==> src/rtl/jaxis_video_tpg.sv <==
// AXI-Stream video test-pattern generator: emits {B,G,R} frames with SOF on tuser and EOL on
// tlast, optional inter-line blanking, single-shot or continuous frames.
module jaxis_video_tpg #(
    parameter int unsigned SENSOR_X_SIZE = 720,
    parameter int unsigned SENSOR_Y_SIZE = 720,
    localparam int unsigned XW = $clog2(SENSOR_X_SIZE),
    localparam int unsigned YW = $clog2(SENSOR_Y_SIZE)
) (
    input  logic          clk,
    input  logic          resetn,
    output logic [23:0]   m_axis_video_tdata,
    output logic          m_axis_video_tvalid,
    input  logic          m_axis_video_tready,
    output logic          m_axis_video_tuser,
    output logic          m_axis_video_tlast,
    input  logic [XW-1:0] x_size_m1,
    input  logic [YW-1:0] y_size_m1,
    input  logic [1:0]    pattern,
    input  logic [7:0]    hblank_len,
    input  logic          start,
    input  logic          continuous,
    output logic          busy,
    output logic          frame_done,
    output logic [15:0]   frame_count
);

    typedef enum logic [1:0] {StIdle, StActive, StHblank} state_e;

    state_e        state_q, state_d;
    logic [XW-1:0] x_q, x_d;
    logic [YW-1:0] y_q, y_d;
    logic [2:0]    bar_q, bar_d;
    logic [XW-1:0] bar_cnt_q, bar_cnt_d;
    logic [7:0]    cnt_q, cnt_d;
    logic [XW-1:0] xs_q, xs_d;
    logic [YW-1:0] ys_q, ys_d;
    logic [1:0]    pat_q, pat_d;
    logic [7:0]    hb_q, hb_d;
    logic [XW-1:0] bar_w_m1_q, bar_w_m1_d;
    logic          frame_done_q, frame_done_d;
    logic [15:0]   frame_count_q, frame_count_d;

    logic          beat;
    logic [XW:0]   x_len;
    logic [XW:0]   bar_w;
    logic [7:0]    r, g, b;
    logic [7:0]    x_lo, y_lo;

    assign m_axis_video_tvalid = (state_q == StActive);
    assign m_axis_video_tuser  = m_axis_video_tvalid && (x_q == '0) && (y_q == '0);
    assign m_axis_video_tlast  = m_axis_video_tvalid && (x_q == xs_q);
    assign m_axis_video_tdata  = {b, g, r};
    assign busy                = (state_q != StIdle);
    assign frame_done          = frame_done_q;
    assign frame_count         = frame_count_q;

    assign beat  = m_axis_video_tvalid && m_axis_video_tready;
    // Bar width is one eighth of the line, never less than one pixel.
    assign x_len = {1'b0, x_size_m1} + 1'b1;
    assign bar_w = x_len >> 3;

    always_comb begin
        state_d       = state_q;
        x_d           = x_q;
        y_d           = y_q;
        bar_d         = bar_q;
        bar_cnt_d     = bar_cnt_q;
        cnt_d         = cnt_q;
        xs_d          = xs_q;
        ys_d          = ys_q;
        pat_d         = pat_q;
        hb_d          = hb_q;
        bar_w_m1_d    = bar_w_m1_q;
        frame_done_d  = 1'b0;
        frame_count_d = frame_count_q;

        unique case (state_q)
            StIdle: begin
                if (start || continuous) begin
                    xs_d       = x_size_m1;
                    ys_d       = y_size_m1;
                    pat_d      = pattern;
                    hb_d       = hblank_len;
                    bar_w_m1_d = (bar_w == '0) ? '0 : XW'(bar_w - 1'b1);
                    x_d        = '0;
                    y_d        = '0;
                    bar_d      = '0;
                    bar_cnt_d  = '0;
                    state_d    = StActive;
                end
            end
            StActive: begin
                if (beat) begin
                    if (x_q == xs_q) begin
                        x_d       = '0;
                        bar_d     = '0;
                        bar_cnt_d = '0;
                        if (y_q == ys_q) begin
                            frame_done_d  = 1'b1;
                            frame_count_d = frame_count_q + 16'd1;
                            state_d       = StIdle;
                        end else begin
                            y_d = y_q + 1'b1;
                            if (hb_q != 8'd0) begin
                                cnt_d   = hb_q - 8'd1;
                                state_d = StHblank;
                            end
                        end
                    end else begin
                        x_d = x_q + 1'b1;
                        if (bar_cnt_q == bar_w_m1_q) begin
                            bar_cnt_d = '0;
                            if (bar_q != 3'd7) begin
                                bar_d = bar_q + 3'd1;
                            end
                        end else begin
                            bar_cnt_d = bar_cnt_q + 1'b1;
                        end
                    end
                end
            end
            StHblank: begin
                if (cnt_q == 8'd0) begin
                    state_d = StActive;
                end else begin
                    cnt_d = cnt_q - 8'd1;
                end
            end
            default: state_d = StIdle;
        endcase
    end

    assign x_lo = x_q[7:0];
    assign y_lo = y_q[7:0];

    // Pixel decode uses only registered position and latched config, so it holds during stalls.
    always_comb begin
        r = 8'h00;
        g = 8'h00;
        b = 8'h00;
        unique case (pat_q)
            2'd0: begin
                r = 8'h80;
                g = 8'h40;
                b = 8'hC0;
            end
            2'd1: begin
                r = x_lo;
                g = y_lo;
                b = x_lo + y_lo;
            end
            2'd2: begin
                // white, yellow, cyan, green, magenta, red, blue, black
                r = (bar_q == 3'd0 || bar_q == 3'd1 || bar_q == 3'd4 || bar_q == 3'd5) ?
                    8'hFF : 8'h00;
                g = (bar_q[2] == 1'b0) ? 8'hFF : 8'h00;
                b = (bar_q[0] == 1'b0) ? 8'hFF : 8'h00;
            end
            2'd3: begin
                r = (x_lo[3] ^ y_lo[3]) ? 8'hFF : 8'h00;
                g = r;
                b = r;
            end
            default: begin
                r = 8'h00;
            end
        endcase
    end

    always_ff @(posedge clk or negedge resetn) begin
        if (!resetn) begin
            state_q       <= StIdle;
            x_q           <= '0;
            y_q           <= '0;
            bar_q         <= '0;
            bar_cnt_q     <= '0;
            cnt_q         <= '0;
            xs_q          <= '0;
            ys_q          <= '0;
            pat_q         <= '0;
            hb_q          <= '0;
            bar_w_m1_q    <= '0;
            frame_done_q  <= 1'b0;
            frame_count_q <= '0;
        end else begin
            state_q       <= state_d;
            x_q           <= x_d;
            y_q           <= y_d;
            bar_q         <= bar_d;
            bar_cnt_q     <= bar_cnt_d;
            cnt_q         <= cnt_d;
            xs_q          <= xs_d;
            ys_q          <= ys_d;
            pat_q         <= pat_d;
            hb_q          <= hb_d;
            bar_w_m1_q    <= bar_w_m1_d;
            frame_done_q  <= frame_done_d;
            frame_count_q <= frame_count_d;
        end
    end

endmodule

==> config.mk <==
export PLATFORM = ihp-sg13g2
export DESIGN_NAME = jaxis_video_tpg
export DESIGN_NICKNAME = d
export VERILOG_FILES = /design/src/rtl/jaxis_video_tpg.sv
export SDC_FILE = /design/constraint.sdc
export NUM_CORES = 1
export LEC_CHECK = 0
export BUFFER_PORTS_ARGS = -buffer_cell sg13g2_buf_2
export CORE_ASPECT_RATIO = 0.7
export CORE_MARGIN = 35
export CORE_UTILIZATION = 40
export CTS_CLUSTER_DIAMETER = 100
export CTS_CLUSTER_SIZE = 5
export DETAILED_ROUTE_END_ITERATION = 8
export PLACE_DENSITY = 0.67
export SLEW_MARGIN = 40
export SYNTH_ARGS = -nofsm -noshare
export SYNTH_HDL_FRONTEND = slang
export SYNTH_SLANG_ARGS = --single-unit
==> constraint.sdc <==
create_clock -name clk -period 2 [get_ports clk]
set_input_delay 0.4 -clock clk [delete_from_list [all_inputs] [get_ports clk]]
set_output_delay 0.4 -clock clk [all_outputs]
set_load 0.05 [all_outputs]
# [After elaboration in Yosys (flattened, before gate mapping)]
# Index checks and enable logic that the tools add are counted.
[classes] addsub=10 n_eq_ne=22 n_mux=43 bitwise_logic=1 reduce_logical=26
[op_table] operator="10-bit two-way mux" count=10
[op_table] operator="8-bit one-hot mux with 4 select lines" count=3
[op_table] operator="8-bit two-way mux" count=9
[op_table] operator="10-bit one-hot mux with 2 select lines" count=3
[op_table] operator="10-bit by 1-bit adder with 10-bit output, second input constant" count=3
[op_table] operator="10-bit == test" count=3
[op_table] operator="10-bit zero test" count=2
[op_table] operator="16-bit by 1-bit adder with 16-bit output, second input constant" count=1
[op_table] operator="8-bit one-hot mux with 2 select lines" count=1
[op_table] operator="8-bit by 1-bit subtractor with 8-bit output, second input constant" count=2
[op_table] operator="3-bit two-way mux" count=5
[op_table] operator="5-bit AND reduction" count=3
[op_table] operator="2-bit two-way mux" count=6
[op_table] operator="10-bit by 1-bit adder with 11-bit output, second input constant" count=1
[op_table] operator="11-bit zero test" count=1
[op_table] operator="3-bit by 1-bit inequality test with 1-bit output, second input constant" count=3
[op_table] operator="8-bit by 1-bit subtractor with 9-bit output, second input constant" count=1
[op_table] operator="8-bit adder" count=1
[op_table] operator="8-bit zero test" count=1
[op_table] operator="2-bit inequality test, second input constant" count=4
[op_table] operator="8-bit nonzero test" count=1
[op_table] operator="2-bit == test, second input constant" count=3
[op_table] operator="3-bit == test, second input constant" count=2
[op_table] operator="2-bit by 1-bit inequality test with 1-bit output, second input constant" count=3
[op_table] operator="other kinds (17)" count=30
[totals] ff_bits=100 input_bits=35

# [Logic depth before layout (Yosys ltp)]
# Gate-level depths: netlist of run 1.
[depth] ltp_word=6 ltp_mapped=10 depth_no_buf=8

# [Worst setup path before layout of run 1]
# Ideal clock, no wire load.
[synth_timing] path_kind="reg-to-output" from="reg y_q[0]" to="out m_axis_video_tdata[23]" arrival_time_ps=1604 setup_slack_ps=-4 stages_incl_launch_ff=10 path_cell_list="dfrbpq_1 > buf_1 > a21o_1 > a221oi_1 > o21ai_1 > and2_1 > buf_1 > a21o_1 > o21ai_1 > nand4_1"
[synth_via] elab_chain_len=2
[synth_lines] item="start, declared" line="31" rtl="logic [YW-1:0] y_q, y_d;"
[synth_lines] item="start signal, assigned" line="188" rtl="y_q <= y_d;"
[synth_lines] item="8-bit adder" line="150" rtl="b = x_lo + y_lo;"
[synth_lines] item="8-bit one-hot mux with 4 select lines" line="141" rtl="unique case (pat_q)"
[synth_lines] item="end, declared" line="11" rtl="output logic [23:0] m_axis_video_tdata,"
# Every way passes these cells.

# [Worst setup path after layout of run 1]
[layout_timing] from="reg x_q[0]" to="out m_axis_video_tdata[23]"
[layout_via] elab_chain_len=2
[layout_lines] item="start, declared" line="30" rtl="logic [XW-1:0] x_q, x_d;"
[layout_lines] item="start signal, assigned" line="173" rtl="x_q <= '0;"
[layout_lines] item="start signal, assigned" line="187" rtl="x_q <= x_d;"
[layout_lines] item="8-bit adder" line="150"
[layout_lines] item="8-bit one-hot mux with 4 select lines" line="141"
# Every way passes these cells.

==> out/metrics.yaml, run 1 <==
drc_errors: 0
hold_violations: 0
worst_slack_ns: -0.0972
wl_metal2_um: 10300
die_w_um: 263
dp_cells: 715
critPathMaxStageDelay_ns: 0.19
gp_congestion: 0.542
slowest_stage: "dfrbpq_2"
grt_first_pass_wirelength_um: 33200
port_buffers: 79
post_dp_cell_area_um2: 11000
finalSetupViolations: 3
instances_no_fill: 755
dieArea_um2: 53800
tritoncts: "done"
grt_pass1_vias: 4903
drv_fanout: 1
synth.ff_latch_count: 97
cts_inserted_buffers: 17
yosys_warnings: 1
ys_types: 35
crit_top_cell: "a221oi_1"
synthCells: 633
avgSynthCellArea_um2: 16.4
hp-class: "input port to flip-flop"
fp.coreArea_um2: 24700
worstPathArrival_ns: 1.70
antenna_found_initial: 0
pin_count: 80
wl_per_cell_um: 29.0
yosysSeqAreaShare: 0.458
insertion_delay_ns: 0.30
drv_slew: 0
wl_metal4_um: 522
p_leak_nw: 864
track_usage: 0.0531
status: "finished with violations"
fp.dieH_um: 205
multi_input_area_um2: 5040
end_kind: "output port"
area_growth_pct: 15.2
finish.instance_area_um2: 12000
powerDensity_nw_per_um2: 687
grt_max_degree: 17
clock-sinks: 97
reg2regPathDepth: 10
drt_iter0_drc: 198
critPathKind: "flip-flop to output port"
cts_root_buffer: "buf_8"
n_antenna_cell: 0
max_freq_ghz: 0.477
drive_gt1_frac: 0.159
routed_via_density: 6.37
num_vias: 4810
htree_num_levels: 4
cp_max_fo: 4
rsz0062_at_grt: "yes"
std_cell_rows: 34
fin_crit_ns: 2.10
drt_wl_total_um: 21900
syn_area_um2: 10400
grt-ovfl-total: 0
worstPathRequired_ns: 1.60
setup_tns_ns: -0.249
fin_nets: 777
route.metal3.wl_um: 11100
p_total_mw: 8.21
path_delay_family: "compound AO/OA/AOI/OAI gates"
holdPathStages: 3
cap_viol_max_count: 0
tap-cell-count: 0
path_depth: 9
clockBufferDepth: 2
ff_latch_area_um2: 4760
synth_ff_type: "dfrbpq_1"
violations: "max-fanout violations, negative setup slack"
worst-path-buf-inv: 2
fillers: 1464
clk_pin_slew_worst_paths_ns: 0.03
dp_hpwl_um: 17700
final_antenna_net_count: 0
timing.final.crit_share: 1.05
initial_utilization: 0.420
tightest_slew_ns: 0.345
firstDrtPassIters: 4
synth_nets: 668
max_slew_margin: 0.863
fin_skew_ns: 0.00546
start_kind: "flip-flop"
peakVddDrop_mv: 11.3
path_cells: "a21o_1, a221oi_1, buf_2, nand3b_1, a221oi_1, a21o_2, o21ai_1, nand4_1, buf_4"
-- placed cells by master, fill, tap and decap left out, drive strengths merged --
master | Yosys | final
dfrbpq | 97 | 97
o21ai | 78 | 78
nand4 | 18 | 18
xnor2 | 31 | 31
nor2 | 39 | 39
inv | 20 | 35
nand3b | 4 | 4
a21oi | 35 | 35
and3 | 7 | 7
a221oi | 4 | 4
xor2 | 37 | 37
mux2 | 34 | 34
and2 | 14 | 14
or3 | 2 | 2
nand2 | 54 | 54
or4 | 1 | 1
a22oi | 3 | 3
buf | 52 | 159
and4 | 4 | 4
nand3 | 17 | 17
nand2b | 12 | 12
nor4 | 14 | 14
nor2b | 6 | 6
a21o | 22 | 22
nor3 | 20 | 20
or2 | 8 | 8
-- per-layer routing --
| metal | track usage | vias up | part of all wire |
|---|---|---|---|
| Metal5 | 0 | - | 0 |
| Metal2 | 0.116 | 2219 | 0.47 |
| Metal4 | 0 | 0 | 0.024 |
| Metal1 | - | 2487 | - |
| Metal3 | 0.0983 | 104 | 0.51 |
-- timing repair --
item,CTS,global route
pin swaps,5,7
gates resized for setup,11,6
gates cloned,0,0
setup buffers,4,4
setup endpoints to repair,4,21
hold buffers,0,0
-- where the power goes --
part | total (mW) | switching, mW | internal [mW]
Clock | 1.82 | 0.597 | 1.22
Sequential | 3.70 | 0.327 | 3.38
Combinational | 2.69 | 1.67 | 1.02
-- path summary, 6_finish.rpt --
path / to / from / slack [ns]
worst max-delay path: m_axis_video_tdata[23] / x_q[0] / -0.1
worst min-delay path: pat_q[0] / pattern[0] / 0.27
worst max register to register: cnt_q[2] / x_q[3] / 0.20
worst min register to register: frame_count[15] / frame_count[15] / 0.27
max in group asynchronous: xs_q[0] / resetn / 1.11
min in group asynchronous: bar_w_m1_q[5] / resetn / 0.46
-- cell type report --
| cell class | count | area share |
|---|---|---|
| clock inverters | 15 | 0.00683 |
| inverters | 20 | 0.00910 |
| clock buffers | 17 | 0.0627 |
| repair buffers | 142 | 0.102 |
| multi-input cells | 464 | 0.422 |
| flip-flops and latches | 97 | 0.398 |
-- logic make-up (layout without fill, tap and decap cells) --
family,after synthesis,count (layout),share of synthesized area
AOI/OAI and AO/OA,142,142,0.134
xor gates and xnor gates,68,68,0.0951
buffers and inverters,72,194,0.0584
DFF,97,97,0.458
muxes,34,34,0.0594
and+or+nand+nor,220,220,0.195
-- Yosys cell counts, types with 10 or more instances --
master    count  area share
nor3_1       18       0.016
nor2_1       39       0.027
nand3_1      17       0.015
nand4_1      18       0.019
nand2_1      53       0.037
a21oi_1      35       0.031
inv_1        20       0.010
o21ai_1      78       0.068
nor4_1       10       0.010
and2_1       14       0.012
nand2b_1     12       0.010
xor2_1       37       0.052
a21o_1       22       0.027
dfrbpq_1     97        0.46
buf_1        41       0.029
xnor2_1      31       0.043
mux2_1       34       0.059
-- flip-flops by register name, indices dropped and copies added (netlist names), 8 cells and up --
name         flops
xs_q            10
hb_q             8
x_q             10
ys_q            10
frame_count     16
bar_cnt_q       10
cnt_q            8
y_q             10
-- worst min-delay path, stage by stage --
cell and delay (ns):
buf_2 0.06, nand2_1 0.03, o21ai_1 0.04
-- per-stage QoR --
stage | util | hold WS, ns | setup slack (ns)
floorplan | - | 0.268 | 0.0166
global placement | 0.445 | 0.266 | 0.175
detailed placement | 0.445 | 0.268 | 0.126
CTS | 0.481 | 0.250 | -0.0634
global route | 0.483 | 0.253 | -0.196
finish | 0.483 | 0.270 | -0.0972
Note: power is estimated with default switching activity, not from simulation.
==> run 2: changes to the inputs <==
Settings changed: CAP_MARGIN set to 20.
Clock period 2 ns to 2.2 ns, I/O delays scaled along.
==> out/metrics.yaml, run 2 (synthesis results as in run 1) <==
layout_commonest_cell: "dfrbpq_1"
dieArea_um2: 53800  # unchanged
drt_iter0_drc: 228  # +15%
pin_count: 80  # unchanged
die_w_um: 263  # unchanged
tritoncts: "done"
num_vias: 4981  # +3.6%
p_leak_nw: 864  # about the same
firstDrtPassIters: 4  # unchanged
std_cell_rows: 34  # unchanged
powerDensity_nw_per_um2: 625  # -9.0%
ff2ff_setup_slack_ns: 0.33  # +0.13 ns
cp_max_fo: 4  # unchanged
area_growth_pct: 15.5
worstPathArrival_ns: 1.70  # about the same
dp_slack_ns: 0.251  # +0.125 ns
clk_pin_slew_worst_paths_ns: 0.03  # about the same
hp-class: "flip-flop to flip-flop"
violations: "max-fanout violations"
cap_viol_max_count: 0  # unchanged
finalSetupViolations: 0  # -3
initial_utilization: 0.420  # unchanged
max_freq_ghz: 0.467
fin_crit_ns: 2.14
insertion_delay_ns: 0.30  # about the same
clockBufferDepth: 2  # unchanged
status: "finished with violations"
route.metal3.wl_um: 11500  # +3.6%
drive_gt1_frac: 0.152  # -0.00691
start_kind: "flip-flop"
hp-start: "frame_count[15]"
n_antenna_cell: 0  # unchanged
reg2reg_from: "x_q[2]"
wl_metal4_um: 547  # +4.8%
tap-cell-count: 0  # unchanged
cts_root_buffer: "buf_8"
drv_fanout: 1  # unchanged
slowest_stage: "dfrbpq_2"
grt_pass1_vias: 5010  # +2.2%
grt-ovfl-total: 0  # unchanged
track_usage: 0.0549  # +0.00174
path_cells: "buf_1, and3_1, a221oi_1, buf_2, or2_1, a221oi_1, buf_2, a21o_1, xnor2_1, o21ai_1, buf_4"
cts_hold_buffers: 0  # unchanged
rsz0062_at_grt: "yes"
drv_slew: 0  # unchanged
holdPathStages: 1  # -2
clock-sinks: 97  # unchanged
fin_skew_ns: 0.00612  # +0.000659 ns
routed_via_density: 6.53  # +2.5%
critPathMaxStageDelay_ns: 0.20  # about the same
fillers: 1452  # -0.82%
max_slew_margin: 0.853  # -0.00943
dp_hpwl_um: 18300  # +3.0%
drt_wl_total_um: 22900  # +4.6%
fp.coreArea_um2: 24700  # unchanged
final_antenna_net_count: 0  # unchanged
grt_max_degree: 17  # unchanged
post_dp_cell_area_um2: 11000  # about the same
timing.final.crit_share: 0.973
largest_reg_flops: 16  # unchanged
critPathKind: "flip-flop to output port"
gp_congestion: 0.543  # +0.33%
reg2regPathDepth: 9  # -1
r2r-end: "cnt_q[0]"
finish.instance_area_um2: 12000  # +0.30%
worst_slack_ns: 0.0597  # +0.157 ns
layout_common_cells: "94 x dfrbpq_1, 81 x buf_2, 78 x o21ai_1"
fin_nets: 785  # +1.0%
antenna_found_initial: 0  # unchanged
wl_per_cell_um: 30.0  # +3.5%
grt_first_pass_wirelength_um: 34400  # +3.5%
end_kind: "output port"
worstPathRequired_ns: 1.76  # +0.16 ns
htree_num_levels: 4  # unchanged
wl_metal2_um: 10800  # +5.3%
port_buffers: 79  # unchanged
drc_errors: 0  # unchanged
fp.dieH_um: 205  # unchanged
cts_inserted_buffers: 17  # unchanged
hold-path-endpoint: "frame_count[15]"
peakVddDrop_mv: 13.5  # +19%
hold_violations: 0  # unchanged
tightest_slew_ns: 0.368  # +0.0236 ns
==> run 2: cell count changes in the layout (fill, tap and decap cells not counted), sizes merged <==
cell	change
buf	+8
==> run 2: worst max-delay path, delay by kind of cell, from the launching register on <==
family | cells | cell delay, ns
buffers and inverters | 4 | 0.48
AOI/OAI and AO/OA | 4 | 0.41
and+or+nand+nor | 2 | 0.24
DFF | 1 | 0.20
xor gates and xnor gates | 1 | 0.08
==> run 2: stage by stage <==
| stage | util | instances | TNS, ns | total power, mW | hold WS, ns |
|---|---|---|---|---|---|
| 5_1_grt | 0.485 | 763 | -0.0860 | 7.84 | 0.286 |
| 3_5_place_dp | 0.445 | 714 | 0 | 5.81 | 0.272 |
| 4_1_cts | 0.479 | 747 | 0 | 7.51 | 0.279 |
| 2_1_floorplan | - | 633 | 0 | 5.11 | 0.268 |
| 3_3_place_gp | 0.445 | 714 | 0 | 5.75 | 0.265 |
| 6_report | 0.485 | 763 | 0 | 7.50 | 0.274 |
==> run 2: cell type report <==
type | instances | area, µm² | area share
sequential | 97 | 4760 | 0.397
clock inverter | 15 | 81.6 | 0.00681
inverter | 20 | 109 | 0.00908
clock buffer | 17 | 749 | 0.0625
multi-input combinational | 464 | 5040 | 0.420
timing repair buffer | 150 | 1260 | 0.105
==> run 2: report_power, final <==
part	switching, mW	internal, mW	total [mW]
combinational	1.54	0.922	2.46
clock	0.548	1.11	1.66
sequential	0.314	3.07	3.38
==> run 2: per-layer routing <==
| layer | vias to the layer above | share of wire | track usage |
|---|---|---|---|
| Metal5 | - | 0.0014 | 0 |
| Metal4 | 6 | 0.024 | 0 |
| Metal3 | 106 | 0.50 | 0.101 |
| Metal2 | 2361 | 0.47 | 0.120 |
| Metal1 | 2508 | - | - |
==> run 2: what timing repair did <==
| action | 4_1_cts | 5_1_grt |
|---|---|---|
| setup endpoints to repair | 3 | 3 |
| pin swaps | 2 | 6 |
| gates resized for setup | 4 | 5 |
| setup buffers | 1 | 16 |
==> run 2: worst max path at each step <==
stage / endpoint / startpoint / slack (ns)
CTS: m_axis_video_tdata[21] / y_q[0] / 0.004
global route: m_axis_video_tdata[23] / y_q[1] / -0.04
detailed placement: m_axis_video_tdata[23] / y_q[1] / 0.25
floorplan: m_axis_video_tdata[23] / y_q[0] / 0.16
finish: m_axis_video_tdata[21] / x_q[0] / 0.06
global placement: m_axis_video_tdata[23] / y_q[1] / 0.34
==> run 3: changes to the inputs <==
Settings changed: PLACE_DENSITY 0.67 to unset.
==> out/metrics.yaml, run 3 (synthesis results as in run 1) <==
port_buffers: 79  # unchanged
dp_slack_ns: 0.255  # +0.00447 ns
cts_hold_buffers: 0  # unchanged
layout_common_cells: "92 x dfrbpq_1, 83 x buf_2, 78 x o21ai_1"
fin_nets: 788  # +0.38%
use_metal4: 0  # unchanged
fp.dieH_um: 205  # unchanged
cts_inserted_buffers: 17  # unchanged
power_frac_clock: 0.222  # about the same
worstPathRequired_ns: 1.76  # about the same
switching_share: 0.318  # -0.00162
clk_pin_slew_worst_paths_ns: 0.03  # about the same
grtUsagemetal2: 0.119  # -0.000948
powerDensity_nw_per_um2: 622  # -0.54%
antenna_found_initial: 0  # unchanged
largest_reg_flops: 16  # unchanged
track_usage: 0.0553  # +0.000475
slowest_stage: "dfrbpq_2"
fin_crit_ns: 2.15  # +0.00961 ns
max_slew_margin: 0.841  # -0.0118
p_int_mw: 5.09  # about the same
grt_first_pass_wirelength_um: 34400  # +0.12%
gp_congestion: 0.547  # +0.64%
route.metal3.wl_um: 11900  # +3.3%
tritoncts: "done"
finalSetupViolations: 0  # unchanged
drt_wl_total_um: 23200  # +1.2%
routed_via_density: 6.34  # -2.9%
start_kind: "flip-flop"
grt_pass1_vias: 4952  # -1.2%
dieArea_um2: 53800  # unchanged
worst-path-buf-inv: 4  # unchanged
hp-class: "flip-flop to flip-flop"
drv_slew: 0  # unchanged
drv_fanout: 1  # unchanged
drc_errors: 0  # unchanged
std_cell_rows: 34  # unchanged
pin_count: 80  # unchanged
wl_metal2_um: 10800  # +0.23%
violations: "max-fanout violations"
dp_cells: 713  # -0.14%
timing.final.crit_share: 0.977  # +0.00437
drt_iter0_drc: 210  # -7.9%
tightest_slew_ns: 0.398  # +0.0296 ns
rsz0062_at_grt: "yes"
status: "finished with violations"
area_growth_pct: 15.8
layout_commonest_cell: "dfrbpq_1"
num_vias: 4855  # -2.5%
wl_metal4_um: 460  # -16%
final_antenna_net_count: 0  # unchanged
cap_viol_max_count: 0  # unchanged
path_cells: "a21o_1, a221oi_1, buf_2, nand3b_1, a221oi_1, buf_2, a21o_1, buf_1, o21ai_1, nand4_1, buf_4"
worstPathArrival_ns: 1.71  # about the same
grt-ovfl-total: 0  # unchanged
combinationalPowerShare: 0.327  # about the same
htree_num_levels: 4  # unchanged
critPathMaxStageDelay_ns: 0.20  # about the same
die_w_um: 263  # unchanged
fin_skew_ns: 0.00549  # -0.000629 ns
path_delay_family: "compound AO/OA/AOI/OAI gates"
fp.coreArea_um2: 24700  # unchanged
end_kind: "output port"
clockBufferDepth: 2  # unchanged
grt_max_degree: 17  # unchanged
insertion_delay_ns: 0.30  # about the same
wl_per_cell_um: 30.3  # +0.84%
power_switching_mw: 2.38  # -0.82%
clock-sinks: 97  # unchanged
finish.instance_area_um2: 12000  # +0.23%
post_dp_cell_area_um2: 11000  # about the same
hold_violations: 0  # unchanged
dp_hpwl_um: 18500  # +1.3%
n_antenna_cell: 0  # unchanged
drive_gt1_frac: 0.155  # +0.00332
tap-cell-count: 0  # unchanged
worst_slack_ns: 0.0501  # -0.00961 ns
grt.busiest_layer: "Metal2"
seqPwrFrac: 0.451  # about the same
peakVddDrop_mv: 12.5  # -6.8%
grtUsagemetal3: 0.103  # +0.00246
whs_ns: 0.272  # -0.00159 ns
firstDrtPassIters: 4  # unchanged
instances_no_fill: 766  # +0.39%
critPathKind: "flip-flop to output port"
cp_max_fo: 5  # +1
cts_root_buffer: "buf_8"
p_leak_nw: 867  # +0.39%
max_freq_ghz: 0.465  # -0.45%
initial_utilization: 0.420  # unchanged
-- run 3: cell types whose count changed in the layout (fill, tap and decap cells not counted) --
cell and delta:
buf_2 +2, buf_1 +1, dfrbpq_1 -2, and2_2 -1, and2_1 +1, dfrbpq_2 +2
-- run 3: final timing paths --
kind	cells past startpoint	to	from	slack, ns
worst max-delay path	11	m_axis_video_tdata[23]	y_q[1]	0.05
worst min-delay path	1	frame_count[15]	frame_count[15]	0.27
worst max register to register	9	frame_count[10]	y_q[1]	0.28
worst min register to register	1	frame_count[15]	frame_count[15]	0.27
max in group asynchronous	4	x_q[9]	resetn	1.26
min in group asynchronous	2	bar_w_m1_q[2]	resetn	0.50
-- run 3: area by class of cell --
cell class                 instances  area [µm²]
fill                            1427       12700
multi-input combinational        464        5040
sequential                        97        4760
timing repair buffer             153        1280
clock buffer                      17         749
inverter                          20         109
clock inverter                    15        81.6
-- run 3: metal layers --
layer,up-vias,part of all wire
Metal5,-,0
Metal4,0,0.020
Metal2,2246,0.47
Metal1,2508,-
Metal3,101,0.51
-- run 3: power groups by stage --
stage / clock [mW] / combinational (mW) / sequential, mW
floorplan: 0 / 1.88 / 3.23
CTS: 1.69 / 2.41 / 3.38
detailed placement: 0 / 2.40 / 3.40
global route: 1.76 / 2.64 / 3.43
finish: 1.66 / 2.44 / 3.37
global placement: 0 / 2.35 / 3.39
-- run 3: what timing repair did --
| item | CTS | global route |
|---|---|---|
| setup endpoints to repair | 2 | 3 |
| setup buffers | 1 | 20 |
| pin swaps | 1 | 6 |
| gates resized for setup | 1 | 9 |
-- run 3: metrics by stage --
step / setup TNS, ns / total power, mW / utilization
after global placement: 0 / 5.74 / 0.444
after global routing: -0.197 / 7.83 / 0.486
final: 0 / 7.47 / 0.486
after floorplan: 0 / 5.11 / -
after detailed placement: 0 / 5.80 / 0.444
after CTS: 0 / 7.49 / 0.479
